$ cat src/rtl/maq_h.sv
`default_nettype none
// ============================================================================
// maq_h : BCD hour stage (24 h or 12 h AM/PM) with day-rollover pulse
// Rev 1.0
// ============================================================================
module maq_h #(
  parameter bit MODO_24H = 1'b1
) (
  input  logic       clk,
  input  logic       rst,
  input  logic       incrementa_hora,
  input  logic       ajuste_hora,
  output logic [3:0] bcd_h_lsd,
  output logic [1:0] bcd_h_msd,
  output logic       pm,
  output logic       incrementa_dia
);

  localparam logic [3:0] LSD_RST = MODO_24H ? 4'd0 : 4'd2;
  localparam logic [1:0] MSD_RST = MODO_24H ? 2'd0 : 2'd1;

  logic [3:0] lsd_q, lsd_d;
  logic [1:0] msd_q, msd_d;
  logic       pm_q, pm_d;
  logic       dia_q, dia_d;
  logic       ajuste_q;
  logic       step;
  logic       legal;

  assign step = incrementa_hora | (ajuste_hora & ~ajuste_q);

  always_comb begin
    if (MODO_24H)
      legal = ((msd_q < 2'd2) && (lsd_q <= 4'd9)) || ((msd_q == 2'd2) && (lsd_q <= 4'd3));
    else
      legal = ((msd_q == 2'd0) && (lsd_q >= 4'd1) && (lsd_q <= 4'd9)) ||
              ((msd_q == 2'd1) && (lsd_q <= 4'd2));
  end

  always_comb begin
    lsd_d = lsd_q;
    msd_d = msd_q;
    pm_d  = pm_q;
    dia_d = 1'b0;
    if (step) begin
      // Corrupted digits fall back to the reset hour without a day pulse
      if (!legal) begin
        lsd_d = LSD_RST;
        msd_d = MSD_RST;
        pm_d  = 1'b0;
      end else if (MODO_24H) begin
        if ((msd_q == 2'd2) && (lsd_q == 4'd3)) begin
          lsd_d = 4'd0;
          msd_d = 2'd0;
          dia_d = incrementa_hora;
        end else if (lsd_q == 4'd9) begin
          lsd_d = 4'd0;
          msd_d = msd_q + 2'd1;
        end else begin
          lsd_d = lsd_q + 4'd1;
        end
        pm_d = (msd_d == 2'd2) || ((msd_d == 2'd1) && (lsd_d >= 4'd2));
      end else begin
        if ((msd_q == 2'd1) && (lsd_q == 4'd2)) begin
          lsd_d = 4'd1;
          msd_d = 2'd0;
        end else if ((msd_q == 2'd1) && (lsd_q == 4'd1)) begin
          // 11 PM -> 12 AM is the day wrap; 11 AM -> 12 PM is not
          lsd_d = 4'd2;
          pm_d  = ~pm_q;
          dia_d = incrementa_hora & pm_q;
        end else if (lsd_q == 4'd9) begin
          lsd_d = 4'd0;
          msd_d = 2'd1;
        end else begin
          lsd_d = lsd_q + 4'd1;
        end
      end
    end
  end

  always_ff @(posedge clk or negedge rst) begin
    if (!rst) begin
      lsd_q    <= LSD_RST;
      msd_q    <= MSD_RST;
      pm_q     <= 1'b0;
      dia_q    <= 1'b0;
      ajuste_q <= 1'b0;
    end else begin
      lsd_q    <= lsd_d;
      msd_q    <= msd_d;
      pm_q     <= pm_d;
      dia_q    <= dia_d;
      ajuste_q <= ajuste_hora;
    end
  end

  assign bcd_h_lsd      = lsd_q;
  assign bcd_h_msd      = msd_q;
  assign pm             = pm_q;
  assign incrementa_dia = dia_q;

endmodule
`default_nettype wire

$ cat config.mk
export PLATFORM = asap7
export DESIGN_NAME = maq_h
export DESIGN_NICKNAME = d
export VERILOG_FILES = /design/src/rtl/maq_h.sv
export SDC_FILE = /design/constraint.sdc
export NUM_CORES = 1
export LEC_CHECK = 0
export ABC_CLOCK_PERIOD_IN_PS = 580
export BUFFER_PORTS_ARGS = -buffer_cell BUFx4_ASAP7_75t_R
export CAP_MARGIN = 5
export CORE_AREA = 1 1 5.1 5.3
export CORNER = TC
export DETAILED_ROUTE_END_ITERATION = 8
export DIE_AREA = 0 0 6.1 6.3
export PLACE_DENSITY_LB_ADDON = 0.15
export SYNTH_ARGS = -nofsm -noshare
export SYNTH_HDL_FRONTEND = slang
export SYNTH_SLANG_ARGS = --single-unit
$ cat constraint.sdc
# times in ps, capacitances in fF
create_clock -name clk -period 580 [get_ports clk]
set_input_delay 0 -clock clk [delete_from_list [all_inputs] [get_ports clk]]
set_output_delay 0 -clock clk [all_outputs]
set_load 2 [all_outputs]
Yosys cells after proc, flatten, opt, wreduce, memory -nomap -nowiden
Index checks and enable logic that the tools add are counted.
- bits of input ports: 4
- register bits after elaboration: 9
- word-level logic and storage cells: 39
- output and inout bits: 8
- add/subtract/negate cells: 2
- bitwise gates (word level): 3
- eq/ne operators: 5
- mux-type cells: 14
- magnitude comparators: 4
- reduce and logical (&&, ||, !) cells: 6
- operators by type and width (cell ; count):
    4-bit 2-to-1 mux ; 5
    2-bit 2-to-1 mux ; 5
    4-bit by 1-bit adder with 4-bit output (second input constant) ; 1
    2-bit equality test (second input constant) ; 2
    4-bit by 2-bit equality test with 1-bit output (second input constant) ; 1
    4-bit equality test (second input constant) ; 1
    4-bit by 2-bit >= comparator with 1-bit output (second input constant) ; 1
    4-bit by 2-bit less-or-equal comparator with 1-bit output (second input constant) ; 1
    4-bit less-or-equal comparator (second input constant) ; 1
    1-bit logical AND ; 4
    1-bit 2-to-1 mux ; 4
    2-bit by 1-bit adder with 2-bit output (second input constant) ; 1
    2-bit by 1-bit equality test with 1-bit output (second input constant) ; 1
    1-bit logical OR ; 2
    2-bit less-than comparator (second input constant) ; 1
    1-bit AND ; 1
    1-bit inverter ; 1
    1-bit OR ; 1

Depth between registers and ports, before layout
- depth after elaboration: 9
- mapped depth: 6
- mapped depth without buffers: 4

Worst setup path before layout
OpenSTA, ideal clock, no wires.
- path type: flip-flop to flip-flop
- from: register lsd_q[2], in the netlist bcd_h_lsd[2]
- to: register lsd_q[2], in the netlist bcd_h_lsd[2]
- slack: 356.6 ps
- arrival time: 202.4 ps
- cell stages (with the launch flop): 7
- path buffers: 2
- required time: 559.1 ps
- period minus slack after synthesis: 223.4 ps
- cells stage by stage: DFFASRHQNx1 BUFx6f AO21x1 AO32x1 BUFx6f AND5x1 AO221x2
- longest elaborated chain between the ends: 6
- elaborated cells on any way between the ends: 14
- those cells by class: 1 x add/sub; 2 x order compare; 2 x eq/ne; 5 x mux; 4 x reduce/logical
- ends and longest elaborated chain (element ; RTL line ; source):
    start: declaration ; 22 ; logic [3:0] lsd_q, lsd_d;
    start signal: assignment ; 90 ; lsd_q <= lsd_d;
    4-bit by 1-bit adder with 4-bit output (tied with other cells) ; 60 ; lsd_d = lsd_q + 4'd1;
    4-bit 2-to-1 mux or 1-bit logical AND (tied branches) ; 56, 52 ;
    4-bit 2-to-1 mux ; 52 ; if ((msd_q == 2'd2) && (lsd_q == 4'd3)) begin
    4-bit 2-to-1 mux ; 47 ; if (!legal) begin
    4-bit 2-to-1 mux ; 45 ; if (step) begin
    4-bit 2-to-1 mux (*) ; 47 ;
Every way passes the cells marked *; elsewhere a longest branch is shown, timed or not. The select of a mux whose other input is x is not followed.
A chain may end at the register's enable or synchronous reset.

Final worst setup path
Same ends and word-level chain as after synthesis.

==> summary.md <==
| Metric | Value |
|---|---|
| Antenna Cells | `0` |
| Number of endpoints with negative hold slack in the final report | `0` |
| TritonCTS clock tree | `built` |
| Via count of the first global-routing pass | `629` |
| Number of distinct library cells after synthesis | `22` |
| DRC errors left | `0` |
| Final design instance area without fill | `10.7 sq um` |
| Floorplan die width | `6.10 um` |
| Number of max-cap violations | `0` |
| Row count | `15` |
| Cell area power density | `9440 nW/um^2` |
| Per-cell via count in the routed design | `5.89` |
| CTS Root Cell | `BUFx2` |
| DRT Pass-1 Iters | `2` |
| Worst slew margin relative to its limit | `0.785` |
| Power spent charging and discharging nets | `41.7 uW` |
| Setup slack on the worst flop-to-flop path | `339 ps` |
| Launch point of the critical path | `bcd_h_lsd[2]` |
| Maximum operating frequency | `4160 MHz` |
| Post-CTS Setup Bufs | `0` |
| Max-slew violation count | `0` |
| # nets final | `89` |
| DP Wirelength | `111 um` |
| Largest fanout of any net on the critical path | `9` |
| Stages on the worst setup path | `4` |
| GR Layer Usage M3 | `0.100` |
| Area of the die | `38.4 sq um` |
| Count of non-filler cells in the finished layout | `114` |
| Setup violators final | `0` |
| Average instance area after synthesis | `0.136 sq um` |
| Overall overflow remaining after global route | `0` |
| Most common library cell in the layout ignoring fill and taps | `BUFx4` |
| Aggregate routed wire length | `157 um` |
| Run status | `finished clean` |
| Final TNS setup | `0 ps` |
| Critical-path cell with the highest stage delay | `DFFASRHQNx1` |
| Fillcell total | `92` |
| Most used cells in the layout excluding fill and tap cells | `BUFx4, AO21x1, BUFx2` |
| Standard cell area after detailed placement | `9.93 sq um` |
| Std-Cell Core Area | `16.4 sq um` |
| Clock Skew | `2.70 ps` |
| Register bit count reported by yosys | `9` |
| Total clock buffers created by CTS | `3` |
| Fraction of final layout cells with drive strength greater than 1 | `0.321` |
| Worst hold path startpoint | `incrementa_hora` |
| Clk sink count | `9` |
| Floorplan die height | `6.30 um` |
| Combinational Power Share | `0.521` |
| Cell Area, Synth | `8.02 sq um` |
| Transition time of the tightest slew-check pin | `68.8 ps` |
| Cell family contributing the most delay on the critical path | `compound AO/OA/AOI/OAI gates` |
| Worst Reg-to-Reg Cells | `4` |
| Busiest layer in global routing | `M2` |
| Largest vdd supply drop | `0.00258 V` |
| Global placement routability congestion | `0.480` |
| Portion of total power attributed to sequential cells | `0.344` |
| Sequential element share of the synthesized area | `0.425` |
| Number of I/O pins | `12` |
| CP arrival | `276 ps` |
| RSZ-0062 raised after global routing | `false` |
| Post-DRT Antenna Nets | `0` |
| M2 GRT Util | `0.126` |
| Area Growth Syn to Fin | `32.9%` |
| Inst Count DP | `104` |
| Maximum clock path buffer count | `2` |
| Post-route fraction of the period consumed by the critical path | `0.415` |
| Min-Delay Path Class | `primary input to flip-flop` |
| Clk pwr share | `0.134` |
| Leakage dissipation | `7.14 nW` |
| Pin count of the biggest net entering global routing | `10` |
| Endpoint of the most critical register-to-register path | `bcd_h_lsd[2]` |
| Buffers on Ports | `11` |
| Hold slack | `3.29 ps` |
| Iter 0 DRT Violations | `10` |
| Critical Path End Type | `flip-flop` |
| M4 Track Usage GR | `0.0149` |
| Instance count of the mapped netlist | `59` |
| Reg-to-reg critical path startpoint | `bcd_h_lsd[2]` |
| Overall global routing resource usage | `0.0561` |
| Sw Ratio | `0.414` |
| Storage cell area | `3.41 sq um` |
| Clock network latency to the later pin of the worst-skew pair | `39 ps` |
| Int Pwr | `58.9 uW` |
| Global-route wire length before repair | `270 um` |
| Clock transition at the register clock pins on the worst setup and hold paths after CTS | `19 ps` |
| Count of yosys warnings during synthesis | `1` |
| Clock period minus final worst setup slack | `241 ps` |
| Multi-input logic area | `3.76 sq um` |
| Worst Path Buf+Inv | `0` |
| Chain of cells forming the critical path | `AO21x1, AO32x1, AND5x1, AO221x2` |
| Setup CP Type | `flip-flop to flip-flop` |
| CP peak stage delay | `87 ps` |
| Average wire per cell in the routed design | `1.38 um` |
| Initial Util | `0.489` |
| Crit start category | `flip-flop` |
| WP data required | `616 ps` |
| Overall via count from detail_route | `672` |
| H-tree level count | `1` |
| Termination of the worst setup path | `bcd_h_lsd[2]` |
## flip-flops by register name, summed over array words and instances (netlist names)
register and count:
bcd_h_lsd 4, bcd_h_msd 2, ajuste_q 1, incrementa_dia 1
pm 1
## stage by stage
| step | util | total power [mW] | setup WS [ps] |
|---|---|---|---|
| after global routing | 0.650 | 0.105 | 336 |
| after detailed placement | 0.605 | 0.0866 | 342 |
| final | 0.650 | 0.101 | 339 |
| after CTS | 0.650 | 0.101 | 342 |
| after global placement | 0.605 | 0.0867 | 345 |
| after floorplan | - | 0.0786 | 357 |
## Yosys cell counts
master       number  area share
INVx2             1      0.0073
TIEHIx1           1      0.0055
AO32x1            1       0.015
DFFASRHQNx1       9        0.43
OR5x1             1       0.015
AO221x2           1       0.020
AND3x1            7       0.076
XNOR2x2           1       0.020
AO21x1           10        0.11
AOI21x1           2       0.029
BUFx2             2       0.018
AND4x1            3       0.038
BUFx6f            2       0.036
OA22x2            1       0.018
NOR2x1            2       0.022
AO221x1           1       0.018
AO22x1            1       0.016
OR3x1             1       0.011
AND5x1            1       0.015
INVx1             7       0.038
OR4x1             2       0.025
AND2x2            2       0.022
## logic make-up (layout without fill, tap and decap cells)
| kind of cell | count (synthesis) | in the layout | share of synthesized area |
|---|---|---|---|
| simple gates | 19 | 19 | 0.224 |
| compound gates | 17 | 17 | 0.225 |
| buf+inv | 12 | 29 | 0.100 |
| flops | 9 | 9 | 0.425 |
| other cells | 1 | 9 | 0.00545 |
| xor+xnor | 1 | 1 | 0.0200 |
## per-layer routing
layer	up-vias	wire [um]
M7	-	0
M6	0	0
M5	0	9
M4	13	15
M3	53	74
M2	353	58
M1	253	-
## worst reg2reg max path: stages, from the launching register on
cell and delay, ps:
DFFASRHQNx1 87, AO21x1 34, AO32x1 46, AND5x1 36, AO221x2 34
## power groups by stage
stage          logic (mW)  registers (mW)  clock network [mW]
2_1_floorplan      0.0506          0.0280                   0
3_3_place_gp       0.0517          0.0349                   0
3_5_place_dp       0.0516          0.0350                   0
4_1_cts            0.0525          0.0346              0.0136
5_1_grt            0.0551          0.0353              0.0142
6_report           0.0525          0.0346              0.0135
## repair_timing
item,in CTS,in global routing
resized for setup,0,0
hold endpoints to repair,11,0
setup endpoints to repair,0,0
hold buffers,6,0
## worst min path at each step
stage / to / cells past startpoint
floorplan: ajuste_q / 0
global placement: bcd_h_msd[1] / 1
CTS: incrementa_dia / 3
global route: incrementa_dia / 3
finish: incrementa_dia / 3
detailed placement: bcd_h_msd[1] / 1
## final cells by class
class | instances | share of cell area
well taps | 30 | 0.0821
multi-input cells | 37 | 0.353
tie cells | 9 | 0.0369
flip-flops and latches | 9 | 0.320
inverters | 8 | 0.0342
repair buffers | 17 | 0.146
clock buffers | 4 | 0.0274
No activity file was read; power rests on OpenSTA's default activity.
